### config.mk
export PLATFORM = asap7
export DESIGN_NAME = cov_stream_source_flat
export DESIGN_NICKNAME = d
export VERILOG_FILES = /design/src/rtl/cov_stream_source_pkg.sv /design/src/rtl/cov_stream_source_if.sv /design/src/rtl/cov_stream_source_fetch_channel.sv /design/src/rtl/cov_stream_source.sv /design/src/flat_wrapper.sv
export SDC_FILE = /design/constraint.sdc
export NUM_CORES = 1
export LEC_CHECK = 0
export BUFFER_PORTS_ARGS = -buffer_cell BUFx2_ASAP7_75t_R
export CAP_MARGIN = 20
export CORE_MARGIN = 1.5
export CORE_UTILIZATION = 56
export CORNER = TC
export DETAILED_ROUTE_END_ITERATION = 16
export PLACE_DENSITY_LB_ADDON = 0.05
export SLEW_MARGIN = 20
export SYNTH_ARGS = -nofsm -noshare
export SYNTH_HDL_FRONTEND = slang
export SYNTH_HIERARCHICAL = 1
export SYNTH_MINIMUM_KEEP_SIZE = 0
export SYNTH_SLANG_ARGS = --single-unit
### constraint.sdc
# times in ps, capacitances in fF
create_clock -name clk -period 385 [get_ports clk]
set_clock_uncertainty 20 [all_clocks]
set_input_delay 38.5 -clock clk [delete_from_list [all_inputs] [get_ports clk]]
set_output_delay 38.5 -clock clk [all_outputs]
set_load 5 [all_outputs]
### src/rtl/cov_stream_source_pkg.sv
// Shared constants and types for the covariance stream source.
package cov_stream_source_pkg;

    localparam int unsigned DEFAULT_NUM_INPUTS = 784;
    localparam int unsigned RD_LATENCY         = 1;
    localparam int unsigned DATA_W             = 32;
    localparam int unsigned STATE_W            = 2;

    typedef logic [DATA_W-1:0] word_t;

    localparam logic [STATE_W-1:0] ST_IDLE = 2'd0;
    localparam logic [STATE_W-1:0] ST_RUN  = 2'd1;
    localparam logic [STATE_W-1:0] ST_DONE = 2'd2;

endpackage

### src/rtl/cov_stream_source_if.sv
// Sample-buffer read ports and x / mean / y output streams of the stream source.
// addr and rd_en act as the buffer's address register: read data is taken on the edge that ends the rd_en cycle.
interface cov_stream_source_if
    import cov_stream_source_pkg::*;
#(
    parameter int unsigned ADDR_WIDTH = 10
);

    logic [ADDR_WIDTH-1:0] x_addr;
    logic [ADDR_WIDTH-1:0] y_addr;
    logic                  x_rd_en;
    logic                  y_rd_en;
    word_t                 x_rd_data;
    word_t                 y_rd_data;

    word_t                 in_x;
    logic                  in_x_valid;
    logic                  in_x_ready;
    word_t                 u_x;
    logic                  u_x_valid;
    word_t                 in_y;
    logic                  in_y_valid;
    logic                  in_y_ready;

    modport master (
        output x_addr, y_addr, x_rd_en, y_rd_en,
        input  x_rd_data, y_rd_data,
        output in_x, in_x_valid, u_x, u_x_valid, in_y, in_y_valid,
        input  in_x_ready, in_y_ready
    );

    modport slave (
        input  x_addr, y_addr, x_rd_en, y_rd_en,
        output x_rd_data, y_rd_data,
        input  in_x, in_x_valid, u_x, u_x_valid, in_y, in_y_valid,
        output in_x_ready, in_y_ready
    );

endinterface

### src/rtl/cov_stream_source_fetch_channel.sv
// One fetch channel: reads NUM_INPUTS words in address order into a 2-entry buffer
// and streams them out with a valid/ready handshake.
module stream_fetch_channel
    import cov_stream_source_pkg::*;
#(
    parameter int unsigned NUM_INPUTS = DEFAULT_NUM_INPUTS,
    parameter int unsigned ADDR_WIDTH = 10
) (
    input  logic                  clk,
    input  logic                  clr,
    input  logic                  flush,
    input  logic                  run,
    output logic                  rd_en,
    output logic [ADDR_WIDTH-1:0] addr,
    input  word_t                 rd_data,
    output word_t                 data,
    output logic                  valid,
    input  logic                  ready,
    output logic                  complete_c
);

    localparam int unsigned CNT_W = $clog2(NUM_INPUTS + 1);
    localparam logic [CNT_W-1:0] CNT_MAX  = CNT_W'(NUM_INPUTS);
    localparam logic [CNT_W-1:0] CNT_LAST = CNT_W'(NUM_INPUTS - 1);

    logic [CNT_W-1:0] issued_q;
    logic [CNT_W-1:0] xfer_q;
    logic             inflight_q;
    word_t            buf_q [2];
    logic             wr_ptr_q;
    logic             rd_ptr_q;
    logic [1:0]       occ_q;
    logic             pop_c;
    logic             issue_c;

    assign valid = (occ_q != 2'd0);
    assign data  = buf_q[rd_ptr_q];
    assign rd_en = inflight_q;
    assign pop_c = valid && ready;

    // Counting the same-cycle pop keeps one read per cycle flowing with ready held high.
    assign issue_c = run && (issued_q != CNT_MAX)
                     && ((occ_q + 2'(inflight_q)) < (2'd2 + 2'(pop_c)));

    // Complete on the edge of the final transfer so the FSM can leave RUN on that edge.
    assign complete_c = (xfer_q == CNT_MAX) || (pop_c && (xfer_q == CNT_LAST));

    always_ff @(posedge clk) begin
        if (clr) begin
            issued_q   <= '0;
            xfer_q     <= '0;
            inflight_q <= 1'b0;
            addr       <= '0;
            wr_ptr_q   <= 1'b0;
            rd_ptr_q   <= 1'b0;
            occ_q      <= 2'd0;
            buf_q[0]   <= '0;
            buf_q[1]   <= '0;
        end else if (flush) begin
            // A new run restarts at address 0 and issues its first read immediately.
            issued_q   <= CNT_W'(1);
            xfer_q     <= '0;
            inflight_q <= 1'b1;
            addr       <= '0;
            wr_ptr_q   <= 1'b0;
            rd_ptr_q   <= 1'b0;
            occ_q      <= 2'd0;
        end else begin
            inflight_q <= issue_c;
            if (issue_c) begin
                addr     <= ADDR_WIDTH'(issued_q);
                issued_q <= issued_q + CNT_W'(1);
            end
            if (inflight_q) begin
                buf_q[wr_ptr_q] <= rd_data;
                wr_ptr_q        <= ~wr_ptr_q;
            end
            if (pop_c) begin
                rd_ptr_q <= ~rd_ptr_q;
                if (xfer_q != CNT_MAX) begin
                    xfer_q <= xfer_q + CNT_W'(1);
                end
            end
            occ_q <= occ_q + 2'(inflight_q) - 2'(pop_c);
        end
    end

endmodule

### src/rtl/cov_stream_source.sv
// Streams one image worth of x and y samples plus the latched x mean, then pulses done.
module cov_stream_source
    import cov_stream_source_pkg::*;
#(
    parameter int unsigned NUM_INPUTS = DEFAULT_NUM_INPUTS,
    parameter int unsigned ADDR_WIDTH = 10
) (
    input  logic                clk,
    input  logic                clr,
    input  logic                start,
    input  word_t               mean_x,
    output logic                busy,
    output logic                done,
    cov_stream_source_if.master bus
);

    logic [STATE_W-1:0] state_q;
    logic [STATE_W-1:0] state_nxt;
    logic               accept_c;
    logic               run_c;
    logic               x_complete_c;
    logic               y_complete_c;
    word_t              u_x_q;
    logic               u_x_valid_q;

    // Next-state decode; start is only honoured in IDLE.
    always_comb begin
        state_nxt = state_q;
        accept_c  = 1'b0;
        case (state_q)
            ST_IDLE: begin
                if (start) begin
                    state_nxt = ST_RUN;
                    accept_c  = 1'b1;
                end
            end
            ST_RUN: begin
                if (x_complete_c && y_complete_c) begin
                    state_nxt = ST_DONE;
                end
            end
            ST_DONE: state_nxt = ST_IDLE;
            default: state_nxt = ST_IDLE;
        endcase
    end

    always_ff @(posedge clk) begin
        if (clr) begin
            state_q     <= ST_IDLE;
            busy        <= 1'b0;
            done        <= 1'b0;
            u_x_q       <= '0;
            u_x_valid_q <= 1'b0;
        end else begin
            state_q     <= state_nxt;
            busy        <= (state_nxt == ST_RUN);
            done        <= (state_nxt == ST_DONE);
            u_x_valid_q <= (state_nxt == ST_RUN);
            if (accept_c) begin
                u_x_q <= mean_x;
            end
        end
    end

    assign run_c         = (state_q == ST_RUN);
    assign bus.u_x       = u_x_q;
    assign bus.u_x_valid = u_x_valid_q;

    stream_fetch_channel #(
        .NUM_INPUTS (NUM_INPUTS),
        .ADDR_WIDTH (ADDR_WIDTH)
    ) x_chan (
        .clk        (clk),
        .clr        (clr),
        .flush      (accept_c),
        .run        (run_c),
        .rd_en      (bus.x_rd_en),
        .addr       (bus.x_addr),
        .rd_data    (bus.x_rd_data),
        .data       (bus.in_x),
        .valid      (bus.in_x_valid),
        .ready      (bus.in_x_ready),
        .complete_c (x_complete_c)
    );

    stream_fetch_channel #(
        .NUM_INPUTS (NUM_INPUTS),
        .ADDR_WIDTH (ADDR_WIDTH)
    ) y_chan (
        .clk        (clk),
        .clr        (clr),
        .flush      (accept_c),
        .run        (run_c),
        .rd_en      (bus.y_rd_en),
        .addr       (bus.y_addr),
        .rd_data    (bus.y_rd_data),
        .data       (bus.in_y),
        .valid      (bus.in_y_valid),
        .ready      (bus.in_y_ready),
        .complete_c (y_complete_c)
    );

endmodule

### src/flat_wrapper.sv
// flat-port wrapper written by rule: the top's interface ports become plain ports
module cov_stream_source_flat import cov_stream_source_pkg::*;
#(
    parameter int unsigned NUM_INPUTS = DEFAULT_NUM_INPUTS,
    parameter int unsigned ADDR_WIDTH = 10
)
  (clk, clr, start, mean_x, busy, done, bus_x_addr, bus_y_addr, bus_x_rd_en, bus_y_rd_en, bus_x_rd_data, bus_y_rd_data, bus_in_x, bus_in_x_valid, bus_u_x, bus_u_x_valid, bus_in_y, bus_in_y_valid, bus_in_x_ready, bus_in_y_ready);
  cov_stream_source_if #(.ADDR_WIDTH(ADDR_WIDTH)) bus_i ();
  input  logic clk;
  input  logic clr;
  input  logic start;
  input  word_t mean_x;
  output logic busy;
  output logic done;
  output wire logic [$bits(bus_i.x_addr)-1:0] bus_x_addr;
  output wire logic [$bits(bus_i.y_addr)-1:0] bus_y_addr;
  output wire logic [$bits(bus_i.x_rd_en)-1:0] bus_x_rd_en;
  output wire logic [$bits(bus_i.y_rd_en)-1:0] bus_y_rd_en;
  input wire logic [$bits(bus_i.x_rd_data)-1:0] bus_x_rd_data;
  input wire logic [$bits(bus_i.y_rd_data)-1:0] bus_y_rd_data;
  output wire logic [$bits(bus_i.in_x)-1:0] bus_in_x;
  output wire logic [$bits(bus_i.in_x_valid)-1:0] bus_in_x_valid;
  output wire logic [$bits(bus_i.u_x)-1:0] bus_u_x;
  output wire logic [$bits(bus_i.u_x_valid)-1:0] bus_u_x_valid;
  output wire logic [$bits(bus_i.in_y)-1:0] bus_in_y;
  output wire logic [$bits(bus_i.in_y_valid)-1:0] bus_in_y_valid;
  input wire logic [$bits(bus_i.in_x_ready)-1:0] bus_in_x_ready;
  input wire logic [$bits(bus_i.in_y_ready)-1:0] bus_in_y_ready;
  assign bus_x_addr = bus_i.x_addr;
  assign bus_y_addr = bus_i.y_addr;
  assign bus_x_rd_en = bus_i.x_rd_en;
  assign bus_y_rd_en = bus_i.y_rd_en;
  assign bus_i.x_rd_data = bus_x_rd_data;
  assign bus_i.y_rd_data = bus_y_rd_data;
  assign bus_in_x = bus_i.in_x;
  assign bus_in_x_valid = bus_i.in_x_valid;
  assign bus_u_x = bus_i.u_x;
  assign bus_u_x_valid = bus_i.u_x_valid;
  assign bus_in_y = bus_i.in_y;
  assign bus_in_y_valid = bus_i.in_y_valid;
  assign bus_i.in_x_ready = bus_in_x_ready;
  assign bus_i.in_y_ready = bus_in_y_ready;
  cov_stream_source #(.NUM_INPUTS(NUM_INPUTS), .ADDR_WIDTH(ADDR_WIDTH)) u_core (.clk(clk), .clr(clr), .start(start), .mean_x(mean_x), .busy(busy), .done(done), .bus(bus_i));
endmodule
Yosys cells after proc, flatten, opt, wreduce, memory -nomap -nowiden
Memories as Yosys holds them, arrays and structs flattened. A register that Yosys moved wholly into a read port is not among the register bits.
Index checks and enable logic that the tools add are counted.
{"block": "classes", "n_eq_ne": 11, "reduce_logical": 21, "muxes": 31, "addsub": 10, "bitwise_logic": 4, "order_cmp": 2}
{"op": "32-bit two-way mux", "n": 2}
{"op": "32-bit OR reduction", "n": 2}
{"op": "10-bit by 1-bit adder with 10-bit output, second input constant", "n": 4}
{"op": "10-bit == test, second input constant", "n": 4}
{"op": "10-bit inequality test, second input constant", "n": 4}
{"op": "1-bit two-way mux", "n": 26}
{"op": "1-bit logical AND", "n": 9}
{"op": "2-bit nonzero test", "n": 4}
{"op": "2-bit by 1-bit adder with 2-bit output", "n": 2}
{"op": "2-bit by 1-bit adder with 2-bit output, first input constant", "n": 2}
{"op": "2-bit by 1-bit == test with 1-bit output, second input constant", "n": 2}
{"op": "2-bit < comparator", "n": 2}
{"op": "2-bit two-way mux", "n": 2}
{"op": "1-bit inverter", "n": 4}
{"op": "2-bit one-hot mux with 2 select lines", "n": 1}
{"op": "2-bit AND reduction", "n": 2}
{"op": "2-bit by 1-bit subtractor with 2-bit output", "n": 2}
{"op": "2-bit == test, second input constant", "n": 1}
{"op": "2-bit logical NOT", "n": 1}
{"op": "1-bit logical OR", "n": 2}
{"op": "2-bit OR reduction", "n": 1}
{"block": "word_totals", "output_inout_bits": 123, "ff_bits": 106, "mem_bits_rw": 128, "memories": 2, "wordCells": 101, "inputBits": 101}
{"name": "u_core.x_chan.buf_q", "depth": 2, "word_bits": 32, "rd": 1, "rd_ports_with_merged_regs": 1, "wr": 2, "line_no": "cov_stream_source_fetch_channel.sv:29", "rtl": "word_t buf_q [2];"}
{"name": "u_core.y_chan.buf_q", "depth": 2, "word_bits": 32, "rd": 1, "rd_ports_with_merged_regs": 1, "wr": 2, "line_no": "cov_stream_source_fetch_channel.sv:29"}

Logic depth before layout (Yosys ltp)
Gate-level depths: netlist of run 1.
{"block": "logic_depth", "ltp_word": 8, "ltp_mapped": 9}

By module
The synthesis of run 1 kept the hierarchy.
{"mod": "stream_fetch_channel at u_core.y_chan", "instances": 1, "area_each_um2": 66.966, "cells_per_inst": 503}
{"mod": "stream_fetch_channel at u_core.x_chan", "instances": 1, "area_each_um2": 66.179, "cells_per_inst": 498}
{"mod": "cov_stream_source", "instances": 1, "area_each_um2": 20.062, "cells_per_inst": 151}

Worst setup path after synthesis of run 1
No wires, ideal clock.
{"block": "synth_path", "kind": "reg-to-reg", "start": "reg u_core.state_q[0]", "end": "reg u_core.x_chan.issued_q[6]", "path_stages_with_launch": 10, "arrival_time_ps": 320.4, "synth_period_minus_slack_ps": 360.7, "path_slack_ps": 24.3, "required_time_ps": 344.7, "path_cell_list": "DFFHQNx1 INVx1 AND2x2 INVx1 AO31x2 NOR3x1 AND2x2 BUFx2 NAND2x1 AND3x1"}
{"block": "synth_via", "elab_chain_cells": 3, "word_cells_on_any_way": 6, "classes_between": "eq/ne (1); mux (1); reduce/logical (4)"}
{"item": "from (decl)", "line_no": "cov_stream_source.sv:17", "rtl": "logic [STATE_W-1:0] state_q;"}
{"item": "from (signal assigned)", "line_no": "cov_stream_source.sv:55", "rtl": "state_q <= state_nxt;"}
{"item": "2-bit by 1-bit == test with 1-bit output", "line_no": "cov_stream_source.sv:65", "rtl": "assign run_c = (state_q == ST_RUN);"}
{"item": "via u_core.run_c", "line_no": "cov_stream_source.sv:20", "rtl": "logic run_c;"}
{"item": "1-bit logical AND", "line_no": "cov_stream_source_fetch_channel.sv:42", "rtl": "assign issue_c = run && (issued_q != CNT_MAX)"}
{"item": "1-bit logical AND", "line_no": "cov_stream_source_fetch_channel.sv:43", "rtl": "&& ((occ_q + 2'(inflight_q)) < (2'd2 + 2'(pop_c)));"}
{"item": "to (signal assigned)", "line_no": "cov_stream_source_fetch_channel.sv:72", "rtl": "issued_q <= issued_q + CNT_W'(1);"}
{"item": "to (decl)", "line_no": "cov_stream_source_fetch_channel.sv:26", "rtl": "logic [CNT_W-1:0] issued_q;"}
The timed path passes the listed nets, and every way through them passes these cells.
A chain may end at the register's enable or synchronous reset.

==> key figures, run 1 <==
Status
  • Outcome: completed

Timing
  • Final min period: around 370 ps
  • Fmax: around 2700 MHz
  • Fin. max-slew vios: 0
  • Final setup violation count: 0
  • Slew of the pin with the lowest slew margin: between 150 and 200 ps
  • Final hold vios: 0
  • Final setup TNS: 0 ps
  • RSZ-0062 raised after global routing: no
  • Relative slew slack: 47.3%
  • Final period utilization: 95.6%

Logic synthesis
  • Post-Syn Nets: between 1000 and 1500
  • Synth Warn #: 35
  • Avg Inst Size Synth: around 0.13 um^2
  • Sequential area share after synthesis: roughly 45%
  • Cell count after synthesis: 1152
  • FF+latch count, synth: ~230
  • Distinct cells, synth: 32
  • Syn Std Cell Area: approximately 150 um^2

Setup path
  • R2R depth: 8
  • CP Data Arrival Time: 309 ps
  • CP Class: register to output pin
  • Worst Path Required: approximately 330 ps
  • R2r startpoint: u_core/state_q[0]$_SDFF_PP0_
  • Worst R2R End: u_core/y_chan/buf_q[0][17]$_SDFFCE_PN0P_
  • Reg2reg setup slack: approximately 21 ps
  • Crit path launch type: register
  • CP delay by family, top: flip-flops
  • Crit path depth: 4
  • Worst Setup EP: bus_in_y[7]
  • Critical path's largest stage delay: 83 ps
  • Buf/Inv on CP: 2
  • Worst-path cell chain: BUFx12f > NAND2x1 > OA21x2 > BUFx2
  • Critical path's slowest cell: DFFHQNx2
  • Crit path max fanout: 57
  • Crit. End Element: output pin

Clock network
  • Longest Clk Path Bufs: 3
  • Clock sinks: approximately 230
  • H-tree Lvls: 1
  • CTS buffer count: 28
  • Root buffer cell: BUFx4
  • Worst skew pair latency: 98 ps
  • CTS tree: built
  • Clk slew on worst S/H paths: 15 ps

Final layout
  • Post-layout nets: about 1800
  • Leading cell types in the layout, fill and taps excluded: BUFx2, DFFHQNx1, OA21x2
  • Design Area, Final: 204 um^2
  • Most common cell after layout, fill and taps aside: BUFx2
  • Layout area overhead: 33.3%
  • Fraction of final layout cells sized beyond drive strength 1: 59.1%
  • Diodes inserted: 0
  • Fill cells: approximately 1300

Power
  • Worst-case vdd ir drop: about 6 mV
  • P_leak: around 200 nW
  • Pwr dens: about 8500 nW/um^2

Place
  • Port bufs: approximately 220
  • GP Congestion: about 0.54
  • Cell Area, Placed: 168 um^2
  • Post-DP HPWL: between 2000 and 2500 um

Die
  • Die area: 382 um^2
  • Chip Height: roughly 20 um
  • Horiz. Die Dim: 19.5 um
  • Io pins: approximately 220
  • Initial Utilization: 57.2%
  • Placeable Area: 268 um^2
  • Row count: 60

Detailed routing
  • Routed wire length: 3600 um
  • Drt pass-1 iters: 5
  • DRT iter0 DRCs: roughly 220
  • Via/cell ratio: 6.68
  • Via count: roughly 13000
  • DRC violations left: 0
  • Wirelength per Cell: 1.91 um
  • ANT nets after route: 0

Global routing
  • Total congestion overflow: 0
  • Vias in the first global route: roughly 11000
  • First-pass GRT wire length: roughly 5400 um
  • Largest net degree at the start of global routing: 65
  • Tot GR Track Use: 10.3%

Hold path
  • Worst min path class: primary input to register

Flow run
  • Max Cap Viol: 0
==> cell usage after synthesis <==
master,number,share of area [%]
OR5x1,6,0.46
OR2x2,37,2.1
OR3x1,12,0.69
AND4x1,5,0.33
OR2x4,2,0.15
NAND2x2,2,0.19
AND3x1,24,1.4
XNOR2x2,7,0.73
BUFx3,4,0.23
NOR3x1,2,0.21
AND5x1,7,0.53
DFFHQNx1,234,45
INVx3,1,0.048
NAND3x2,1,0.19
OAI21x1,110,8.4
BUFx4f,2,0.15
AND2x2,25,1.4
XOR2x2,12,1.3
BUFx6f,6,0.57
NOR2x1,10,0.57
INVx1,149,4.3
AND2x4,2,0.19
BUFx2,74,3.5
AOI21x1,2,0.15
NAND2x1,94,5.4
OA211x2,57,4.3
OR4x1,13,0.87
AO32x1,32,2.4
AO21x1,19,1.1
OA21x2,197,13
AO31x2,2,0.30
XNOR2x1,2,0.23
==> through the flow <==
step | setup slack [ps] | power (mW) | hold slack (ps) | cells | utilization (%)
6_report | 17.1 | 1.74 | 4.73 | 1880 | 76.3
5_1_grt | 7.59 | 1.78 | 1.27 | 1880 | 76.3
2_1_floorplan | 24.3 | 1.09 | 29.3 | 1152 | -
3_5_place_dp | 35.1 | 1.16 | 43.7 | 1428 | 62.9
3_3_place_gp | 42.4 | 1.16 | 42.7 | 1428 | 62.9
4_1_cts | 15.4 | 1.72 | -54.8 | 1768 | 73.2
==> worst reg2reg max path, stage by stage (launching register included) <==
cell and delay (ps):
DFFHQNx1 72, NAND3x2 30, INVx3 21, OR2x2 35, OR3x1 34, BUFx6f 40
OAI21x1 56, OA21x2 25, BUFx2 18
==> per-layer routing <==
metal | track usage [%] | up-vias | wire (um)
M3 | 20.5 | 707 | 1760
M6 | 0 | 0 | 0
M2 | 22.6 | 6622 | 1290
M1 | - | 5073 | -
M5 | 2.78 | 0 | 147
M7 | 0 | - | 0
M4 | 4.73 | 155 | 401
==> state kept, by name, summed over array words and instances (netlist names), 2 cells and up, named ones only <==
| register | count |
|---|---|
| u_core/x_chan/issued_q | 10 |
| u_core/y_chan/buf_q | 64 |
| u_core/y_chan/xfer_q | 10 |
| u_core/y_chan/occ_q | 2 |
| u_core/x_chan/buf_q | 64 |
| u_core/x_chan/occ_q | 2 |
| u_core/x_chan/addr | 10 |
| u_core/y_chan/addr | 10 |
| u_core/y_chan/issued_q | 10 |
| u_core/bus.u_x | 32 |
| u_core/x_chan/xfer_q | 10 |
==> how the worst min path moves through the flow <==
stage / to / from / slack (ps) / cells after the start
after global routing: u_core/bus.u_x[27]$_SDFFE_PP0P_ / mean_x[27] / 1 / 5
after CTS: u_core/y_chan/buf_q[0][11]$_SDFFCE_PN0P_ / bus_y_rd_data[11] / -55 / 2
final: u_core/bus.u_x[22]$_SDFFE_PP0P_ / clr / 5 / 5
after floorplan: u_core/x_chan/buf_q[1][0]$_SDFFCE_PN0P_ / bus_x_rd_data[0] / 29 / 1
after global placement: u_core/x_chan/xfer_q[3]$_SDFFE_PP0P_ / u_core/x_chan/xfer_q[3]$_SDFFE_PP0P_ / 43 / 1
after detailed placement: u_core/x_chan/xfer_q[3]$_SDFFE_PP0P_ / u_core/x_chan/xfer_q[3]$_SDFFE_PP0P_ / 44 / 1
==> logic make-up (layout without fill, tap and decap cells) <==
kind of cell,count (synthesis),in the layout,share of synthesized area [%]
AOI/OAI and AO/OA,419,419,29.8
and+or+nand+nor,242,242,14.7
buffers and inverters,236,844,8.77
DFF,234,234,44.5
xor gates and xnor gates,21,21,2.22
==> where the power goes <==
part | switching [mW] | internal, mW
Combinational | 0.204 | 0.204
Clock | 0.241 | 0.280
Sequential | 0.0293 | 0.780
Total | 0.474 | 1.26
==> layout make-up <==
| cell class | count | area, um^2 | share of cell area (%) |
|---|---|---|---|
| Inverter | 150 | 6.59 | 3.23 |
| Tap cell | 120 | 3.50 | 1.71 |
| Clock buffer | 43 | 5.96 | 2.92 |
| Timing Repair Buffer | 651 | 48.3 | 23.7 |
| Sequential cell | 234 | 68.3 | 33.4 |
| Multi-Input combinational cell | 682 | 71.5 | 35.0 |
==> timing repair <==
item,CTS,global route
resized for setup,0,1
hold buffers,296,112
endpoints found under the hold margin,185,67
setup buffers,1,0
endpoints found under the setup margin,23,1
(Power assumes the default switching activity.)
==> run 2, diff against run 1 <==
--- a/config.mk
+++ b/config.mk
@@ -11,7 +11,7 @@
 export CORE_UTILIZATION = 56
 export CORNER = TC
 export DETAILED_ROUTE_END_ITERATION = 16
-export PLACE_DENSITY_LB_ADDON = 0.05
+export PLACE_DENSITY_LB_ADDON = 0.15
 export SLEW_MARGIN = 20
 export SYNTH_ARGS = -nofsm -noshare
 export SYNTH_HDL_FRONTEND = slang
==> run 2 against run 1 <==
- non-clock buffer count is 17 higher
- first-iteration DRC count is 35% higher
- critical path depth stayed put
- die area stayed put
- via count is 1.4% higher
- cell count is 1.3% higher
- core utilization is 0.87 points higher
- sequential power hardly changed
- global-route usage hardly changed
- clock-buffer cell count is 8 higher
- sequential cell count stayed put
- critical endpoint is now bus_in_x[10]
- highest routed layer unchanged
==> key figures, run 2 (same netlist as run 1, synthesis figures left out) <==
Global routing
  • Vias in the first global route: roughly 11000
  • Tot GR Track Use: about a tenth
  • Global-route track usage on M3: 20.8%
  • Most used routing layer: M2
  • M2 Use GR: 22.6%
  • First-pass GRT wire length: between 5000 and 6000 um
  • Largest net degree at the start of global routing: between 60 and 70
  • M4 GRT Util: under 10%
  • Total congestion overflow: 0

Die
  • Io pins: ~220
  • Row count: 60
  • Placeable Area: about 270 um^2
  • Die area: between 300 and 400 um^2
  • Horiz. Die Dim: just under 20 um
  • Initial Utilization: between 50 and 60%
  • Chip Height: around 20 um

Detailed routing
  • Drt pass-1 iters: 4
  • Via count: 12700
  • Routed wl M3: roughly 1800 um
  • Wirelength per Cell: slightly below 2 um
  • DRT iter0 DRCs: around 300
  • DRC violations left: 0
  • Via/cell ratio: between 6 and 7
  • M2 wire length: 1330 um
  • Routed wire length: 3680 um
  • M4 wire length: 380 um
  • ANT nets after route: 0

Power
  • Pwr Total: around 1.8 mW
  • Pwr dens: 8690 nW/um^2
  • Sequential share of power: between 40% and 50%
  • P_leak: a little over 200 nW
  • Switching share of power: a little over a quarter
  • Worst-case vdd ir drop: ~6.2 mV
  • Net Switching: between 0.4 and 0.5 mW
  • Internal Power: 1.31 mW
  • Combinational share of power: approximately 23%
  • Clock share of power: 31.9%

Setup path
  • Crit path max fanout: 52
  • Reg2reg setup slack: between 40 and 50 ps
  • R2r startpoint: u_core/state_q[0]$_SDFF_PP0_
  • Critical path's slowest cell: DFFHQNx2
  • Buf/Inv on CP: 2
  • CP delay by family, top: buffers and inverters
  • Crit path launch type: register
  • Worst-path cell chain: BUFx10 > NAND2x1 > OA21x2 > BUFx2
  • Worst R2R End: u_core/y_chan/buf_q[0][9]$_SDFFCE_PN0P_
  • CP Class: register to output pin
  • Critical path's largest stage delay: between 60 and 70 ps
  • CP Data Arrival Time: between 200 and 300 ps
  • Worst Path Required: about 330 ps
  • R2R depth: 9
  • Crit. End Element: output pin

Hold path
  • Hold endpoint: u_core/bus.u_x[19]$_SDFFE_PP0P_
  • Worst min path class: primary input to register
  • Hold path start: mean_x[19]
  • WHS Path Cells: 5

Timing
  • Final hold vios: 0
  • Final setup violation count: 0
  • RSZ-0062 raised after global routing: no
  • Slew of the pin with the lowest slew margin: 196 ps
  • Final setup TNS: 0 ps
  • Fin. max-slew vios: 0
  • Final min period: about 360 ps
  • Final period utilization: around 90%
  • Relative slew slack: 38.8%
  • Fmax: roughly 2800 MHz

Place
  • Post-DP HPWL: around 2000 um
  • GP Congestion: between 0.5 and 0.6
  • Port bufs: roughly 220

Final layout
  • Post-layout nets: around 1900
  • Util after Layout: just under 80%
  • Most common cell after layout, fill and taps aside: BUFx2
  • Fraction of final layout cells sized beyond drive strength 1: 59.7%
  • Leading cell types in the layout, fill and taps excluded: BUFx2, DFFHQNx1, OA21x2
  • Layout area overhead: 34.8%
  • Diodes inserted: 0

Clock network
  • Worst skew pair latency: around 99 ps
  • Clk slew on worst S/H paths: about 16 ps
  • H-tree Lvls: 1
  • Clock sinks: 234
  • CTS buffer count: 28
  • Post-CTS Resized: 0
  • Root buffer cell: BUFx4
  • Longest Clk Path Bufs: 3
  • CTS tree: built

Flow run
  • Max Cap Viol: 0

Status
  • Outcome: completed
-- run 2: what timing repair did --
item,4_1_cts,5_1_grt
endpoints found under the hold margin,184,70
setup buffers,0,5
endpoints found under the setup margin,0,51
hold buffers,297,121
-- run 2: power groups by stage --
stage	Sequential [mW]	Clock, mW	Combinational [mW]
floorplan	0.827	0	0.258
detailed placement	0.832	0	0.333
finish	0.808	0.572	0.414
global route	0.809	0.598	0.430
CTS	0.809	0.576	0.384
global placement	0.831	0	0.331
-- run 2: per-stage QoR --
| stage | cells | hold WS [ps] | worst slack [ps] | instance area (um^2) |
|---|---|---|---|---|
| 2_1_floorplan | 1152 | 29.3 | 24.3 | 153 |
| 3_3_place_gp | 1431 | 43.5 | 50.9 | 169 |
| 3_5_place_dp | 1431 | 44.4 | 49.6 | 169 |
| 4_1_cts | 1779 | -55.1 | 0.323 | 197 |
| 5_1_grt | 1905 | 0.733 | 16.8 | 206 |
| 6_report | 1905 | 5.55 | 30.0 | 206 |
-- run 2: worst max-delay path by stage --
| stage | endpoint | slack [ps] | cells after the start |
|---|---|---|---|
| after global placement | u_core/x_chan/xfer_q[9]$_SDFFE_PP0P_ | 51 | 6 |
| after global routing | bus_y_rd_en | 17 | 3 |
| after detailed placement | u_core/x_chan/xfer_q[9]$_SDFFE_PP0P_ | 50 | 6 |
| final | bus_in_x[10] | 30 | 4 |
| after floorplan | u_core/x_chan/issued_q[6]$_SDFFE_PP0P_ | 24 | 9 |
| after CTS | bus_in_y[27] | 0.3 | 4 |
-- run 2: cell type report --
class	count	area (um^2)
fill	1157	61.2
clock buffer	51	6.94
multi-input combinational	682	71.5
timing repair buffer	668	49.6
tap	120	3.50
sequential	234	68.3
inverter	150	6.59
-- run 2: layer usage --
| metal | share of wire (%) | vias to the layer above |
|---|---|---|
| M4 | 10 | 157 |
| M7 | 0 | - |
| M1 | - | 5117 |
| M6 | 0 | 0 |
| M5 | 3.7 | 0 |
| M3 | 50 | 754 |
| M2 | 36 | 6706 |
-- run 2: worst register-to-register path, stage delays in order (launching register included) --
cell and delay [ps]:
DFFHQNx1 53, BUFx3 27, NAND3x2 19, INVx3 16, OR2x2 33, OR3x1 37
BUFx6f 40, OAI21x1 44, OA21x2 26, BUFx2 18
==> run 3, diff against run 2 <==
--- a/config.mk
+++ b/config.mk
@@ -7,6 +7,7 @@
 export LEC_CHECK = 0
 export BUFFER_PORTS_ARGS = -buffer_cell BUFx2_ASAP7_75t_R
 export CAP_MARGIN = 20
+export CORE_ASPECT_RATIO = 0.9
 export CORE_MARGIN = 1.5
 export CORE_UTILIZATION = 56
 export CORNER = TC
==> run 3 against run 2 <==
- the flow now finishes with violations (setup timing)
- via count increased by 0.90%
- hold slack worse by 0.48 ps
- global-route usage up 0.082 points
- critical path type unchanged
- largest cell class unchanged
- largest power group unchanged
==> key figures, run 3 (same netlist as run 1, synthesis figures left out) <==
Hold path
  • Hold path start: mean_x[18]
  • Worst min path class: primary input to register

Timing
  • WHS: a little over 5 ps
  • Relative slew slack: between 30% and 40%
  • Final setup TNS: -138 ps
  • Setup ws final: -26.2 ps
  • Final hold vios: 0
  • Fmax: approximately 2400 MHz
  • Fin. max-slew vios: 0
  • Final setup violation count: 13
  • Slew of the pin with the lowest slew margin: roughly 210 ps
  • Final min period: between 400 and 500 ps
  • Final period utilization: 107%

Die
  • Placeable Area: around 270 um^2
  • Die area: 382 um^2
  • Horiz. Die Dim: 20.4 um
  • Io pins: around 220
  • Chip Height: between 15 and 20 um
  • Initial Utilization: 57.3%
  • Row count: between 50 and 60

Final layout
  • Util after Layout: between 70% and 80%
  • Most common cell after layout, fill and taps aside: BUFx2
  • Leading cell types in the layout, fill and taps excluded: BUFx2, DFFHQNx1, OA21x2
  • Fraction of final layout cells sized beyond drive strength 1: roughly three fifths
  • Fill cells: ~1100
  • Post-layout nets: around 1900
  • Design Area, Final: 206 um^2
  • Layout area overhead: 34.6%
  • Diodes inserted: 0
  • Cell Count, Final, Fillers Out: approximately 1900

Detailed routing
  • DRC violations left: 0
  • Wirelength per Cell: 1.95 um
  • Via/cell ratio: slightly below 7
  • ANT nets after route: 0
  • Via count: 12800
  • Routed wire length: 3700 um
  • DRT iter0 DRCs: between 200 and 300
  • Drt pass-1 iters: 4

Setup path
  • Worst Path Required: between 300 and 400 ps
  • CP Class: register to output pin
  • Crit path launch type: register
  • CP Data Arrival Time: ~350 ps
  • Crit. End Element: output pin
  • R2r startpoint: u_core/state_q[0]$_SDFF_PP0_
  • Reg2reg setup slack: 30 ps
  • Crit path max fanout: 64

Global routing
  • Tot GR Track Use: a little over a tenth
  • Largest net degree at the start of global routing: 67
  • Total congestion overflow: 0
  • Vias in the first global route: around 11000
  • First-pass GRT wire length: between 5000 and 6000 um

Power
  • Sequential share of power: between 40% and 50%
  • Switching share of power: between 20 and 30%
  • Internal Power: between 1 and 1.5 mW
  • Worst-case vdd ir drop: between 2 and 3 mV
  • Pwr dens: 8780 nW/um^2
  • Pwr Total: approximately 1.8 mW
  • P_leak: around 200 nW
  • Clock share of power: between 30 and 40%
  • Combinational share of power: a little under a quarter
  • Net Switching: around 0.5 mW

Place
  • GP Congestion: roughly 0.55
  • Cell Area, Placed: between 150 and 200 um^2
  • Worst setup slack after placement: ~46 ps
  • Post-DP HPWL: between 1500 and 2000 um
  • Port bufs: ~220
  • Placed Instances: 1420

Clock network
  • CTS tree: built
  • Clock sinks: about 230
  • Root buffer cell: BUFx4
  • Clk slew on worst S/H paths: between 15 and 20 ps
  • Worst skew pair latency: between 90 and 100 ps
  • CTS buffer count: 28
  • Longest Clk Path Bufs: 3
  • H-tree Lvls: 1

Status
  • Outcome: finished with violations
  • Failing checks: setup timing

Flow run
  • Max Cap Viol: 0
run 3: changes by cell type in the layout (fill, tap and decap cells not counted):
cell | previous run | this run
BUFx10 | 2 | 3
BUFx2 | 651 | 656
BUFx3 | 20 | 13
BUFx4f | 11 | 9
INVx3 | 1 | 3
run 3: final cells by class:
type	count	area [um^2]	area share, %
Multi-Input combinational cell	682	71.5	34.7
Sequential cell	234	68.3	33.1
Timing Repair Buffer	667	49.3	23.9
Clock buffer	49	6.97	3.38
Inverter	150	6.59	3.20
Tap cell	114	3.32	1.61
Clock inverter	2	0.146	0.0707
run 3: per-layer routing:
metal,wire length (um),share of wire (%),track usage (%),vias up
M7,0,0,0,-
M3,1790,48,20.7,795
M1,-,-,-,5116
M5,168,4.5,2.62,2
M4,430,12,4.50,170
M6,0,0,0,0
M2,1310,35,23.2,6765
run 3: power groups by stage:
stage | Sequential (mW) | Clock, mW | Combinational [mW]
after floorplan | 0.827 | 0 | 0.258
after global placement | 0.830 | 0 | 0.330
after detailed placement | 0.831 | 0 | 0.331
after CTS | 0.808 | 0.589 | 0.383
after global routing | 0.809 | 0.612 | 0.430
final | 0.808 | 0.587 | 0.415
run 3: path summary, 6_finish.rpt:
path / depth (start not counted) / to
worst min register to register: 2 / u_core/x_chan/buf_q[1][31]$_SDFFCE_PN0P_
worst max-delay path: 4 / bus_in_x[5]
worst max register to register: 9 / u_core/y_chan/buf_q[0][16]$_SDFFCE_PN0P_
worst min-delay path: 5 / u_core/bus.u_x[18]$_SDFFE_PP0P_
run 3: what timing repair did:
| action | CTS | global route |
|---|---|---|
| setup buffers | 0 | 2 |
| endpoints found under the setup margin | 21 | 26 |
| cloned | 0 | 0 |
| gates resized for setup | 2 | 0 |
| hold endpoints to repair | 179 | 63 |
| hold buffers | 296 | 129 |
run 3: critical path, stage by stage, from the launching register on:
cell	delay, ps
DFFHQNx2	59
BUFx6f	31
NAND2x1	46
OA21x2	31
BUFx2	30
